### src/rtl/seq_mem_rf_2r1w_param_pkg.sv
// Package: seq_mem_rf_pkg
//
// Shared types for the 2-read/1-write register file slice.
// - rf_clear_state_t : state encoding of the bulk-clear sequencer.
package seq_mem_rf_pkg;

  typedef enum logic {
    RF_IDLE  = 1'b0,
    RF_CLEAR = 1'b1
  } rf_clear_state_t;

endpackage

### src/rtl/seq_mem_rf_2r1w_param_if.sv
// Interface: seq_mem_rf_2r1w_param_if
//
// Groups the read, write and clear signals of the register file.
// - slave  : register-file side (addresses/requests in, data/status out)
// - master : requester side (addresses/requests out, data/status in)
// Parameters: AW address width, DW data width.
interface seq_mem_rf_2r1w_param_if #(
  parameter int AW = 3,
  parameter int DW = 8
);

  logic [AW-1:0] read_addr0;
  logic [DW-1:0] read_data0;
  logic [AW-1:0] read_addr1;
  logic [DW-1:0] read_data1;
  logic          write_en;
  logic [AW-1:0] write_addr;
  logic [DW-1:0] write_data;
  logic          write_rdy;
  logic          clear_req;
  logic          clear_busy;

  modport slave (
    input  read_addr0, read_addr1, write_en, write_addr, write_data, clear_req,
    output read_data0, read_data1, write_rdy, clear_busy
  );

  modport master (
    output read_addr0, read_addr1, write_en, write_addr, write_data, clear_req,
    input  read_data0, read_data1, write_rdy, clear_busy
  );

endinterface

### src/rtl/seq_mem_rf_2r1w_param_clear_fsm.sv
// Module: seq_mem_rf_clear_fsm
//
// Bulk-clear sequencer: on clear_req in IDLE it walks every entry index,
// one per cycle, for exactly NUM_REGS cycles, then returns to IDLE.
// Ports:
// - clk, reset_n  : clock, asynchronous active-low reset
// - clear_req     : request pulse (ignored while a clear is running)
// - clear_busy    : 1 while the sequence runs
// - clear_we      : write strobe for the storage array (zero write)
// - clear_idx     : entry being zeroed this cycle
module seq_mem_rf_clear_fsm
  import seq_mem_rf_pkg::*;
#(
  parameter  int NUM_REGS = 8,
  localparam int AW       = $clog2(NUM_REGS)
) (
  input  logic          clk,
  input  logic          reset_n,
  input  logic          clear_req,
  output logic          clear_busy,
  output logic          clear_we,
  output logic [AW-1:0] clear_idx
);

  localparam logic [AW-1:0] LAST_IDX = AW'(NUM_REGS - 1);
  localparam logic [AW-1:0] IDX_ONE  = {{(AW-1){1'b0}}, 1'b1};

  rf_clear_state_t state_r;
  logic [AW-1:0]   idx_r;

  // Sequencer state and index; the last index exits before the index could wrap
  always_ff @(posedge clk or negedge reset_n) begin
    if (!reset_n) begin
      state_r <= RF_IDLE;
      idx_r   <= '0;
    end else begin
      case (state_r)
        RF_IDLE: begin
          if (clear_req) begin
            state_r <= RF_CLEAR;
          end else begin
            state_r <= RF_IDLE;
          end
          idx_r <= '0;
        end
        RF_CLEAR: begin
          if (idx_r == LAST_IDX) begin
            state_r <= RF_IDLE;
            idx_r   <= '0;
          end else begin
            idx_r <= idx_r + IDX_ONE;
          end
        end
        default: begin
          state_r <= RF_IDLE;
          idx_r   <= '0;
        end
      endcase
    end
  end

  // Outputs decode straight from the state/index registers
  assign clear_busy = (state_r == RF_CLEAR);
  assign clear_we   = (state_r == RF_CLEAR);
  assign clear_idx  = idx_r;

endmodule

### src/rtl/seq_mem_rf_2r1w_param.sv
// Module: seq_mem_rf_2r1w_param
//
// Parametrised register file: two combinational read ports, one synchronous
// write port, optional hardwired-zero entry 0, optional write-to-read bypass
// and a sequenced bulk clear that stalls writes via write_rdy.
// Ports:
// - clk, reset_n : clock, asynchronous active-low reset
// - rf (slave)   : read_addr0/1 -> read_data0/1, write_en/addr/data,
//                  write_rdy, clear_req, clear_busy
module seq_mem_rf_2r1w_param
  import seq_mem_rf_pkg::*;
#(
  parameter int NUM_REGS   = 8,
  parameter int DATA_WIDTH = 8,
  parameter int ZERO_REG   = 1,
  parameter int BYPASS_EN  = 1
) (
  input  logic                     clk,
  input  logic                     reset_n,
  seq_mem_rf_2r1w_param_if.slave   rf
);

  localparam int AW = $clog2(NUM_REGS);

  logic [DATA_WIDTH-1:0] mem_r [NUM_REGS];
  logic                  clear_busy_s;
  logic                  clear_we_s;
  logic [AW-1:0]         clear_idx_s;
  logic                  wr_fire_s;
  logic                  wr_commit_s;
  logic [DATA_WIDTH-1:0] rd0_s;
  logic [DATA_WIDTH-1:0] rd1_s;

  // Read priority: hardwired zero, then same-cycle bypass, then stored value
  function automatic logic [DATA_WIDTH-1:0] rd_sel(
    input logic [AW-1:0]         addr,
    input logic [DATA_WIDTH-1:0] stored,
    input logic                  fire,
    input logic [AW-1:0]         waddr,
    input logic [DATA_WIDTH-1:0] wdata
  );
    logic [DATA_WIDTH-1:0] res;
    if ((ZERO_REG != 0) && (addr == '0)) begin
      res = '0;
    end else if ((BYPASS_EN != 0) && fire && (waddr == addr)) begin
      res = wdata;
    end else begin
      res = stored;
    end
    return res;
  endfunction

  seq_mem_rf_clear_fsm #(
    .NUM_REGS (NUM_REGS)
  ) u_clear_fsm (
    .clk        (clk),
    .reset_n    (reset_n),
    .clear_req  (rf.clear_req),
    .clear_busy (clear_busy_s),
    .clear_we   (clear_we_s),
    .clear_idx  (clear_idx_s)
  );

  assign wr_fire_s   = rf.write_en & ~clear_busy_s;
  // Writes to the hardwired-zero entry are accepted but never stored
  assign wr_commit_s = wr_fire_s & ~((ZERO_REG != 0) && (rf.write_addr == '0));

  // Storage array; the clear strobe takes precedence over a user write
  always_ff @(posedge clk or negedge reset_n) begin
    if (!reset_n) begin
      for (int i = 0; i < NUM_REGS; i++) begin
        mem_r[i] <= '0;
      end
    end else if (clear_we_s) begin
      mem_r[clear_idx_s] <= '0;
    end else if (wr_commit_s) begin
      mem_r[rf.write_addr] <= rf.write_data;
    end
  end

  // Both read ports, fully independent of each other
  always_comb begin
    rd0_s = rd_sel(rf.read_addr0, mem_r[rf.read_addr0], wr_fire_s,
                   rf.write_addr, rf.write_data);
    rd1_s = rd_sel(rf.read_addr1, mem_r[rf.read_addr1], wr_fire_s,
                   rf.write_addr, rf.write_data);
  end

  assign rf.read_data0 = rd0_s;
  assign rf.read_data1 = rd1_s;
  assign rf.write_rdy  = ~clear_busy_s;
  assign rf.clear_busy = clear_busy_s;

endmodule
### src/flat_wrapper.sv
// flat-port wrapper written by rule: the top's interface ports become plain ports
module seq_mem_rf_2r1w_param_flat import seq_mem_rf_pkg::*;
#(
  parameter int NUM_REGS   = 8,
  parameter int DATA_WIDTH = 8,
  parameter int ZERO_REG   = 1,
  parameter int BYPASS_EN  = 1
)
  (clk, reset_n, rf_read_addr0, rf_read_addr1, rf_write_en, rf_write_addr, rf_write_data, rf_clear_req, rf_read_data0, rf_read_data1, rf_write_rdy, rf_clear_busy);
  seq_mem_rf_2r1w_param_if rf_i ();
  input  logic clk;
  input  logic reset_n;
  input wire logic [$bits(rf_i.read_addr0)-1:0] rf_read_addr0;
  input wire logic [$bits(rf_i.read_addr1)-1:0] rf_read_addr1;
  input wire logic [$bits(rf_i.write_en)-1:0] rf_write_en;
  input wire logic [$bits(rf_i.write_addr)-1:0] rf_write_addr;
  input wire logic [$bits(rf_i.write_data)-1:0] rf_write_data;
  input wire logic [$bits(rf_i.clear_req)-1:0] rf_clear_req;
  output wire logic [$bits(rf_i.read_data0)-1:0] rf_read_data0;
  output wire logic [$bits(rf_i.read_data1)-1:0] rf_read_data1;
  output wire logic [$bits(rf_i.write_rdy)-1:0] rf_write_rdy;
  output wire logic [$bits(rf_i.clear_busy)-1:0] rf_clear_busy;
  assign rf_i.read_addr0 = rf_read_addr0;
  assign rf_i.read_addr1 = rf_read_addr1;
  assign rf_i.write_en = rf_write_en;
  assign rf_i.write_addr = rf_write_addr;
  assign rf_i.write_data = rf_write_data;
  assign rf_i.clear_req = rf_clear_req;
  assign rf_read_data0 = rf_i.read_data0;
  assign rf_read_data1 = rf_i.read_data1;
  assign rf_write_rdy = rf_i.write_rdy;
  assign rf_clear_busy = rf_i.clear_busy;
  seq_mem_rf_2r1w_param #(.NUM_REGS(NUM_REGS), .DATA_WIDTH(DATA_WIDTH), .ZERO_REG(ZERO_REG), .BYPASS_EN(BYPASS_EN)) u_core (.clk(clk), .reset_n(reset_n), .rf(rf_i));
endmodule
### config.mk
export PLATFORM = asap7
export DESIGN_NAME = seq_mem_rf_2r1w_param_flat
export DESIGN_NICKNAME = d
export VERILOG_FILES = /design/src/rtl/seq_mem_rf_2r1w_param_pkg.sv /design/src/rtl/seq_mem_rf_2r1w_param_if.sv /design/src/rtl/seq_mem_rf_2r1w_param_clear_fsm.sv /design/src/rtl/seq_mem_rf_2r1w_param.sv /design/src/flat_wrapper.sv
export SDC_FILE = /design/constraint.sdc
export NUM_CORES = 1
export LEC_CHECK = 0
export BUFFER_PORTS_ARGS = -buffer_cell BUFx2_ASAP7_75t_R
export CAP_MARGIN = 20
export CORE_ASPECT_RATIO = 0.8
export CORE_MARGIN = 1
export CORE_UTILIZATION = 25
export CORNER = TC
export DETAILED_ROUTE_END_ITERATION = 7
export PLACE_DENSITY = 0.53
export SLEW_MARGIN = 20
export SYNTH_ARGS = -nofsm -noshare
export SYNTH_HDL_FRONTEND = slang
export SYNTH_HIERARCHICAL = 1
export SYNTH_MINIMUM_KEEP_SIZE = 0
export SYNTH_SLANG_ARGS = --single-unit
export TNS_END_PERCENT = 50
### constraint.sdc
# times in ps, capacitances in fF
create_clock -name clk -period 316 [get_ports clk]
set_input_delay 0 -clock clk [delete_from_list [all_inputs] [get_ports clk]]
set_output_delay 0 -clock clk [all_outputs]
set_load 2 [all_outputs]
==> results.cfg, run 1 <==
[setup_path]
cp_max_fo = 8
end_kind = output port
worstPathArrival_ps = 305
cp.required_ps = 316
start_kind = register
slowest_stage = DFFASRHQNx1
r2r_start = u_core/u_clear_fsm/clear_busy$_DFF_PN0_
cp_cell_sequence = INVx3 -> OR5x1 -> BUFx6f -> OA21x2 -> OA21x2 -> BUFx2
crit_start = u_core/u_clear_fsm/clear_busy$_DFF_PN0_
path_common_cell = OA21x2
slowest_delay_ps = 68
path_class = register to output port

[drt]
wirelength_mm = 1.79
first_iter_violations = 141
dr_total_vias = 5291
ant_nets = 0
detail_route.vias_per_cell = 7.19
firstDrtPassIters = 4
wire_per_inst_um = 2.43
drc = 0

[floorplanning]
die_x_um = 20.2
die_area_um2 = 334
die_y_um = 16.5
core_um2 = 260
start_util_pct = 25.5
row_count = 53
ioPinCount = 39

[cells_and_area]
antenna_cells = 0
area_growth_pct = 17.1
final_nets = 646
fillers = 1265
final_area_um2 = 77.5
drive_above_1_share_pct = 38.3

[timing]
fin_skew_ps = 3.39
max_freq_mhz = 3280
min_period_ps = 305
hold_slack_ps = 4.40
slew_headroom_pct = 45.6
fin_ws_ps = 11.0
hold_violations = 0
maxSlewViolCount = 0
setup-violations-final = 0
setup-tns-final_ps = 0
period_share_pct = 96.5
tightest_slew_ps = 174

[synthesis]
ys_top_cells_by_area = DFFASRHQNx1 (39%), AO22x2 (7.1%), OA211x2 (6.0%)
yosysWarnings = 34
synth_compound_area_share_pct = 31.8
syn_inst = 497
synth_area_um2 = 66.1
yosysMostFrequentCell = INVx1
ys_ff_latch = 68
synthAdderAreaFrac_pct = 0
synth_common_cells = INVx1 (78), DFFASRHQNx1 (68), AO21x1 (42)
synth_area_leader_cell = DFFASRHQNx1
ys_seq_area_share_pct = 39.0
avgSynthCellArea_um2 = 0.133
synth_comb_area_leader = compound AO/OA/AOI/OAI gates
synth_top_area_share_pct = 39.0
synth_cell_types = 30
synth_flop_cell = DFFASRHQNx1
async_flop_share_pct = 100
synth-xor-area-share_pct = 1.81
synthSimpleGateAreaFrac_pct = 17.4

[clock_network]
clockBufferDepth = 2
cts_sinks = 68
root_buffer = BUFx4
h-tree-depth = 3
cts_buffers = 9
clk_pin_slew_ps = 25
tritoncts = built
worstSkewPairLatency_ps = 64

[placed_design]
place_area_um2 = 73.7
gp_congestion = 0.538
portBuffers = 38
pre_cts_slack_ps = 41.9
dp.final_hpwl_mm = 1.28

[grt]
track_usage_pct = 6.50
grt_max_degree = 69
grt_pass1_vias = 4469
grt_pass1_wl_mm = 2.63
overflow = 0

[min_path]
min_from = rf_write_data[3]
hp-class = primary input to register

[run]
drv_cap = 0

[pwr]
peakVddDrop_uv = 2570
power.density_nw_per_um2 = 8620
p_leak_nw = 57.2

[status]
outcome = finished, final reports clean
==> worst max-delay path: cells and delay by family, from the launching register on <==
kind	cells	cell delay, ps
AOI/OAI and AO/OA	2	42
buffers and inverters	3	65
DFF	1	68
and+or+nand+nor	1	61
==> stage by stage <==
stage	instances	utilization, %	total power, W
2_1_floorplan	563	-	0.000425
3_3_place_gp	695	28.4	0.000477
3_5_place_dp	695	28.4	0.000479
4_1_cts	734	29.7	0.000670
5_1_grt	736	29.8	0.000697
6_report	736	29.8	0.000668
==> power by group <==
part	total (W)	switching (W)	leakage [nW]	internal, W
logic	0.000276	0.000155	45.5	0.000120
clock network	0.000182	0.000107	2.07	0.0000750
registers	0.000210	0.0000243	9.72	0.000186
total	0.000668	0.000287	57.2	0.000381
==> cell families (layout without fill, tap and decap cells) <==
| kind of cell | after synthesis | in the layout |
|---|---|---|
| compound gates | 183 | 183 |
| simple gates | 125 | 125 |
| buf+inv | 112 | 179 |
| flops | 68 | 68 |
| xor+xnor | 7 | 7 |
| other cells | 2 | 68 |
==> placed cells by master (no fill, tap or decap), types with 24 or more instances in the layout <==
cell,count
AND2x2,30
AO21x1,42
AO22x1,24
AO22x2,32
BUFx2,59
DFFASRHQNx1,68
INVx1,78
NAND2x1,37
OA211x2,34
OA21x2,33
TIEHIx1,68
==> final timing paths <==
kind | depth (start not counted) | slack, ps | end
setup / recovery | 6 | 11 | rf_read_data0[7]
hold / removal | 4 | 4 | u_core/mem_r[19]$_DFFE_PN0P_
setup reg to reg | 7 | 27 | u_core/mem_r[16]$_DFFE_PN0P_
hold reg to reg | 1 | 59 | u_core/mem_r[58]$_DFFE_PN0P_
max in group asynchronous | 6 | 244 | u_core/mem_r[4]$_DFFE_PN0P_
min in group asynchronous | 6 | 7 | u_core/u_clear_fsm/clear_idx[0]$_DFF_PN0_
==> state kept, by name (all words and copies together), names as in the netlist <==
register / cells
u_core/mem_r: 64
u_core/u_clear_fsm/clear_idx: 3
u_core/u_clear_fsm/clear_busy: 1
==> what timing repair did <==
item / 4_1_cts / 5_1_grt
hold endpoints to repair: 125 / 4
hold buffers: 22 / 1
endpoints found under the setup margin: 16 / 16
pin swaps: 1 / 4
cloned: 0 / 0
setup buffers: 1 / 1
==> layer usage <==
| metal | vias to the layer above | routed length (µm) | global-route usage (%) |
|---|---|---|---|
| M5 | 0 | 20 | 0.845 |
| M6 | 0 | 0 | 0 |
| M7 | - | 0 | 0 |
| M4 | 24 | 158 | 2.27 |
| M2 | 3086 | 821 | 17.2 |
| M3 | 278 | 784 | 11.5 |
| M1 | 1903 | - | - |
==> cell type report <==
cell class	count	area [µm²]	area share (%)
Tie cell	68	2.97	3.84
Clock buffer	10	1.12	1.45
Clock inverter	6	0.569	0.734
Sequential cell	68	25.8	33.3
Multi-Input combinational cell	315	33.7	43.5
Tap cell	106	3.09	3.99
Inverter	85	3.94	5.08
Timing Repair Buffer	78	6.28	8.11
Power figures use the tool's default switching activity.
==> run 2, diff against run 1 <==
ABC_AREA = 1   (was not set)
CORE_ASPECT_RATIO = not set   (was 0.8)
CTS_BUF_LIST = BUFx2_ASAP7_75t_R BUFx4_ASAP7_75t_R BUFx8_ASAP7_75t_R   (was not set)
==> run 2 against run 1 <==
Die area up 16%. Clock-buffer cell count is the same. Global-route usage fell by 0.094 points. Combinational power grew 32%. Sequential share of layout area fell by 4.5 points. Non-clock buffer count grew 2. Utilization down 0.93 points. Flip-flop and latch count did not move. Critical path depth up 2.
==> results.cfg, run 2 <==
[status]
outcome = finished, final reports clean

[drt]
first_iter_violations = 66
wl_m3_mm = 1.02
wl_m2_um = 836
wire_per_inst_um = 2.35
detail_route.vias_per_cell = 6.62
ant_nets = 0
wirelength_mm = 1.99
dr_total_vias = 5603
drc = 0
firstDrtPassIters = 3
routed-wl-m4_um = 107

[floorplanning]
die_x_um = 19.7
row_count = 65
die_area_um2 = 388
start_util_pct = 25.3
core_um2 = 310
ioPinCount = 39
die_y_um = 19.7

[min_path]
hp-class = primary input to register
hold_depth = 6
holdPathEnd = u_core/mem_r[33]$_DFFE_PN0P_
min_from = rf_write_en

[cells_and_area]
fillers = 1530
area_growth_pct = 14.5
largest_register_ffs = 64
antenna_cells = 0
largest-register = u_core/mem_r
drive_above_1_share_pct = 17.0
final_util_pct = 28.9
final_nets = 732
layout_commonest_cell = OAI21x1
layout_common_cells = OAI21x1 (165), NOR2x1 (161), DFFASRHQNx1 (68), TIEHIx1 (68), NAND2x1 (65)

[setup_path]
worstPathArrival_ps = 305
rrSetupSlack_ps = 24
cp_max_fo = 8
r2r_start = u_core/u_clear_fsm/clear_busy$_DFF_PN0_
start_kind = register
path_class = register to output port
cp.required_ps = 316
crit_start = u_core/u_clear_fsm/clear_busy$_DFF_PN0_
r2r-end = u_core/mem_r[22]$_DFFE_PN0P_
reg2reg_depth = 9
end_kind = output port

[clock_network]
worstSkewPairLatency_ps = 64
tritoncts = built
cts_buffers = 9
clk_pin_slew_ps = 25
root_buffer = BUFx4
h-tree-depth = 3
cts_sinks = 68
clockBufferDepth = 2

[synthesis]
synth_top_area_share_pct = 32.9
syn_inst = 594
synth_area_leader_cell = DFFASRHQNx1
avgSynthCellArea_um2 = 0.132
yosysWarnings = 34
synth_common_cells = OAI21x1 (165), NOR2x1 (161), DFFASRHQNx1 (68)
ys_ff_latch = 68
async_flop_share_pct = 100
yosysMostFrequentCell = OAI21x1
synth_flop_cell = DFFASRHQNx1
ys_top_cells_by_area = DFFASRHQNx1 (33%), OAI21x1 (25%), NOR2x1 (18%)
synth_cell_types = 24
synth_area_um2 = 78.3
ys_seq_area_share_pct = 32.9

[placed_design]
gp_congestion = 0.548
portBuffers = 38
dp.final_hpwl_mm = 1.43

[timing]
slew_headroom_pct = 55.4
grt_setup_unrepaired = true
hold_slack_ps = 10.5
setup-violations-final = 0
setup-tns-final_ps = 0
fin_skew_ps = 4.04
period_share_pct = 96.6
tightest_slew_ps = 143
maxSlewViolCount = 0
hold_violations = 0
max_freq_mhz = 3280
min_period_ps = 305

[pwr]
power_w = 0.000816
p_leak_nw = 59.6
peakVddDrop_uv = 2100
power.density_nw_per_um2 = 9110

[run]
drv_cap = 0

[grt]
track_usage_pct = 6.40
grt_pass1_vias = 5135
overflow = 0
grt_max_degree = 69
grt_pass1_wl_mm = 3.00
run 2: changes by cell type in the layout (fill, tap and decap cells not counted), moves of 22 or more:
cell,before,now
OAI21x1,1,165
NOR2x1,10,161
INVx1,78,24
AO21x1,42,0
OA211x2,34,0
OA21x2,33,0
AO22x2,32,0
NAND2x1,37,65
AND2x2,30,4
AO22x1,24,2
run 2: through the flow:
stage / cell area (µm²) / setup slack, ps / instances
2_1_floorplan: 81.2 / 13.7 / 660
3_3_place_gp: 85.9 / 38.5 / 803
3_5_place_dp: 85.9 / 33.8 / 803
4_1_cts: 89.3 / 3.71 / 843
5_1_grt: 89.6 / -5.43 / 846
6_report: 89.6 / 10.7 / 846
run 2: routing by layer:
metal / GRT usage (%) / share of wire (%)
M2: 14.9 / 42
M3: 13.3 / 51
M4: 1.83 / 5.4
M5: 0.951 / 1.3
M6: 0 / 0
M7: 0 / 0
run 2: cell type report:
cell class	count	area, µm²	area share, %
Tie cell	68	2.97	3.32
Clock buffer	10	0.991	1.11
Timing Repair Buffer	80	6.60	7.37
Multi-Input combinational cell	452	47.4	52.9
Tap cell	130	3.79	4.23
Sequential cell	68	25.8	28.8
Clock inverter	6	0.481	0.537
Inverter	32	1.60	1.79
run 2: kinds of logic after synthesis:
| logic type | share of synthesized area [%] |
|---|---|
| flops | 32.9 |
| xor+xnor | 1.04 |
| other cells | 0.112 |
| simple gates | 32.6 |
| compound gates | 26.9 |
| buf+inv | 6.42 |
run 2: worst max path at each step:
stage,cells after the start,end
after floorplan,8,u_core/mem_r[32]$_DFFE_PN0P_
after global placement,6,u_core/mem_r[14]$_DFFE_PN0P_
after detailed placement,6,u_core/mem_r[10]$_DFFE_PN0P_
after CTS,8,rf_read_data1[2]
after global routing,8,rf_read_data1[2]
final,8,rf_read_data1[0]
run 2: what timing repair did:
action | CTS | global route
endpoints found under the hold margin | 125 | 2
setup buffers | 1 | 2
endpoints found under the setup margin | 16 | 16
hold buffers | 23 | 1
cloned | 0 | 0
pin swaps | 0 | 9
run 2: power by group:
| part | switching (W) | internal, W |
|---|---|---|
| combinational | 0.000237 | 0.000126 |
| clock | 0.000102 | 0.0000626 |
| sequential | 0.0000598 | 0.000228 |
run 2: critical path, cell delays in order (launching register included):
cell and delay, ps:
DFFASRHQNx1 71, INVx3 16, NOR2x2 23, NAND2x1 20, NOR2x1 17, NAND2x2 32
OAI21x1 17, NOR2x1 19, BUFx3 23
==> run 3, diff against run 2 <==
clock period = 294 ps   (was 316 ps; I/O delays follow)
==> run 3 against run 2 <==
The flow now finishes with violations (negative setup slack). Non-clock buffer count up 11. Clock power is 19% higher. Power increased by 11%. Clock-buffer cell count up 1. Flip-flop and latch count is the same. First-iteration DRC count up 27%. Hold slack got worse by 5.1 ps. Combinational power grew 9.9%. Register-to-register slack worse by 15 ps. Setup slack lost 16 ps. Cell area increased by 1.4%. Final cell count rose by 1.3%. Critical endpoint is now rf_read_data1[4].
==> results.cfg, run 3 (synthesized netlist as in run 2, its figures left out) <==
[drt]
detail_route.vias_per_cell = 6.52
wl_m2_um = 880
firstDrtPassIters = 3
wl_m3_mm = 1.06
drc = 0
first_iter_violations = 84
wire_per_inst_um = 2.46
dr_total_vias = 5591
ant_nets = 0
routed-wl-m4_um = 139
wirelength_mm = 2.11

[setup_path]
endpoint = rf_read_data1[4]
worstPathArrival_ps = 299
cpLargestDelayFamily = simple AND/OR/NAND/NOR gates
cp_max_fo = 8
cp.required_ps = 294
end_kind = output port
cp.depth = 8
r2r-end = u_core/mem_r[48]$_DFFE_PN0P_
path_common_cell = NOR2x1
slowest_delay_ps = 71
start_kind = register
crit_start = u_core/u_clear_fsm/clear_busy$_DFF_PN0_
cp_cell_sequence = INVx3 -> NOR2x2 -> NAND2x1 -> NOR2x1 -> NAND2x2 -> OAI21x1 -> NOR2x1 -> BUFx3
reg2reg_depth = 7
slowest_stage = DFFASRHQNx1
path_class = register to output port
r2r_start = u_core/u_clear_fsm/clear_busy$_DFF_PN0_
rrSetupSlack_ps = 9
cp_num_buf_inv = 2

[timing]
period_share_pct = 102
maxSlewViolCount = 0
tightest_slew_ps = 130
grt_setup_unrepaired = true
fin_ws_ps = -5.16
slew_headroom_pct = 59.4
hold_violations = 0
max_freq_mhz = 3340
fin_skew_ps = 3.59
setup-violations-final = 11
hold_slack_ps = 5.45
min_period_ps = 299

[pwr]
cell_internal_pwr_w = 0.000472
p_leak_nw = 61.3
switchingPower_w = 0.000431
switching_share_pct = 47.8
power_frac_seq_pct = 34.1
power.density_nw_per_um2 = 9930
clock_power_share_pct = 21.7
peakVddDrop_uv = 2450
power_frac_comb_pct = 44.2
power_w = 0.000903

[cells_and_area]
drive_above_1_share_pct = 18.4
antenna_cells = 0
fillers = 1536
final_util_pct = 29.3
area_growth_pct = 16.1
layout_commonest_cell = OAI21x1
final_nets = 743
largest-register = u_core/mem_r
largest_register_ffs = 64
layout_common_cells = OAI21x1 (165), NOR2x1 (160), DFFASRHQNx1 (68), TIEHIx1 (68), NAND2x1 (65)

[placed_design]
dp.final_hpwl_mm = 1.47
gp_congestion = 0.539
portBuffers = 38

[floorplanning]
core_um2 = 310
ioPinCount = 39
start_util_pct = 25.3
die_x_um = 19.7
die_y_um = 19.7
row_count = 65
die_area_um2 = 388

[clock_network]
cts_buffers = 9
cts_sinks = 68
root_buffer = BUFx4
clockBufferDepth = 2
h-tree-depth = 3
tritoncts = built
clk_pin_slew_ps = 25
worstSkewPairLatency_ps = 64

[min_path]
hp-class = primary input to register

[run]
drv_cap = 0

[grt]
grt_pass1_wl_mm = 3.10
track_usage_pct = 6.77
overflow = 0
grt_pass1_vias = 5081
grt_max_degree = 66

[status]
failed_checks = negative setup slack
outcome = complete, but fails checks
==> run 3: worst register-to-register path, delay by kind of cell (launching register included) <==
kind | cells | stage delay, ps
compound gates | 2 | 95
buf+inv | 3 | 66
flops | 1 | 71
simple gates | 2 | 33
==> run 3: area by class of cell <==
class / count / area [µm²] / share of cell area, %
Multi-Input combinational cell: 452 / 47.5 / 52.2
Sequential cell: 68 / 25.8 / 28.4
Timing Repair Buffer: 91 / 7.61 / 8.37
Tap cell: 130 / 3.79 / 4.17
Tie cell: 68 / 2.97 / 3.27
Inverter: 32 / 1.60 / 1.76
Clock buffer: 11 / 1.27 / 1.40
Clock inverter: 5 / 0.423 / 0.465
==> run 3: stage by stage <==
step / TNS [ps] / worst slack [ps] / instance area [µm²] / instances
floorplan: 0 / 0.110 / 81.2 / 660
global placement: 0 / 22.4 / 86.4 / 809
detailed placement: 0 / 21.3 / 86.4 / 809
CTS: -49.2 / -5.89 / 90.7 / 856
global route: -286 / -21.6 / 90.9 / 857
finish: -34.2 / -5.16 / 90.9 / 857
==> run 3: how the worst min path moves through the flow <==
stage | from | end | slack [ps] | cells past startpoint
floorplan | reset_n | u_core/mem_r[0]$_DFFE_PN0P_ | -21 | 0
global placement | rf_clear_req | u_core/u_clear_fsm/clear_busy$_DFF_PN0_ | 27 | 3
detailed placement | rf_clear_req | u_core/u_clear_fsm/clear_busy$_DFF_PN0_ | 27 | 3
CTS | rf_write_data[6] | u_core/mem_r[46]$_DFFE_PN0P_ | 2 | 4
global route | rf_write_data[6] | u_core/mem_r[46]$_DFFE_PN0P_ | 2 | 4
finish | rf_write_data[6] | u_core/mem_r[46]$_DFFE_PN0P_ | 5 | 4
==> run 3: repair_timing <==
action | in CTS | in global routing
endpoints found under the setup margin | 16 | 30
setup buffers | 2 | 1
hold buffers | 29 | 0
gates cloned | 0 | 0
pin swaps | 10 | 15
hold endpoints to repair | 125 | 0
==> run 3: metal layers <==
metal	share of wire [%]	global-route usage, %
M7	0	0
M4	6.6	1.86
M3	50	14.0
M6	0	0
M5	1.3	0.887
M2	42	16.0
==> run 3: power groups by stage <==
stage	registers [W]	logic, W	clock network, W
after floorplan	0.000310	0.000317	0
after global placement	0.000315	0.000377	0
after detailed placement	0.000315	0.000379	0
after CTS	0.000308	0.000397	0.000200
after global routing	0.000312	0.000420	0.000208
final	0.000308	0.000399	0.000196
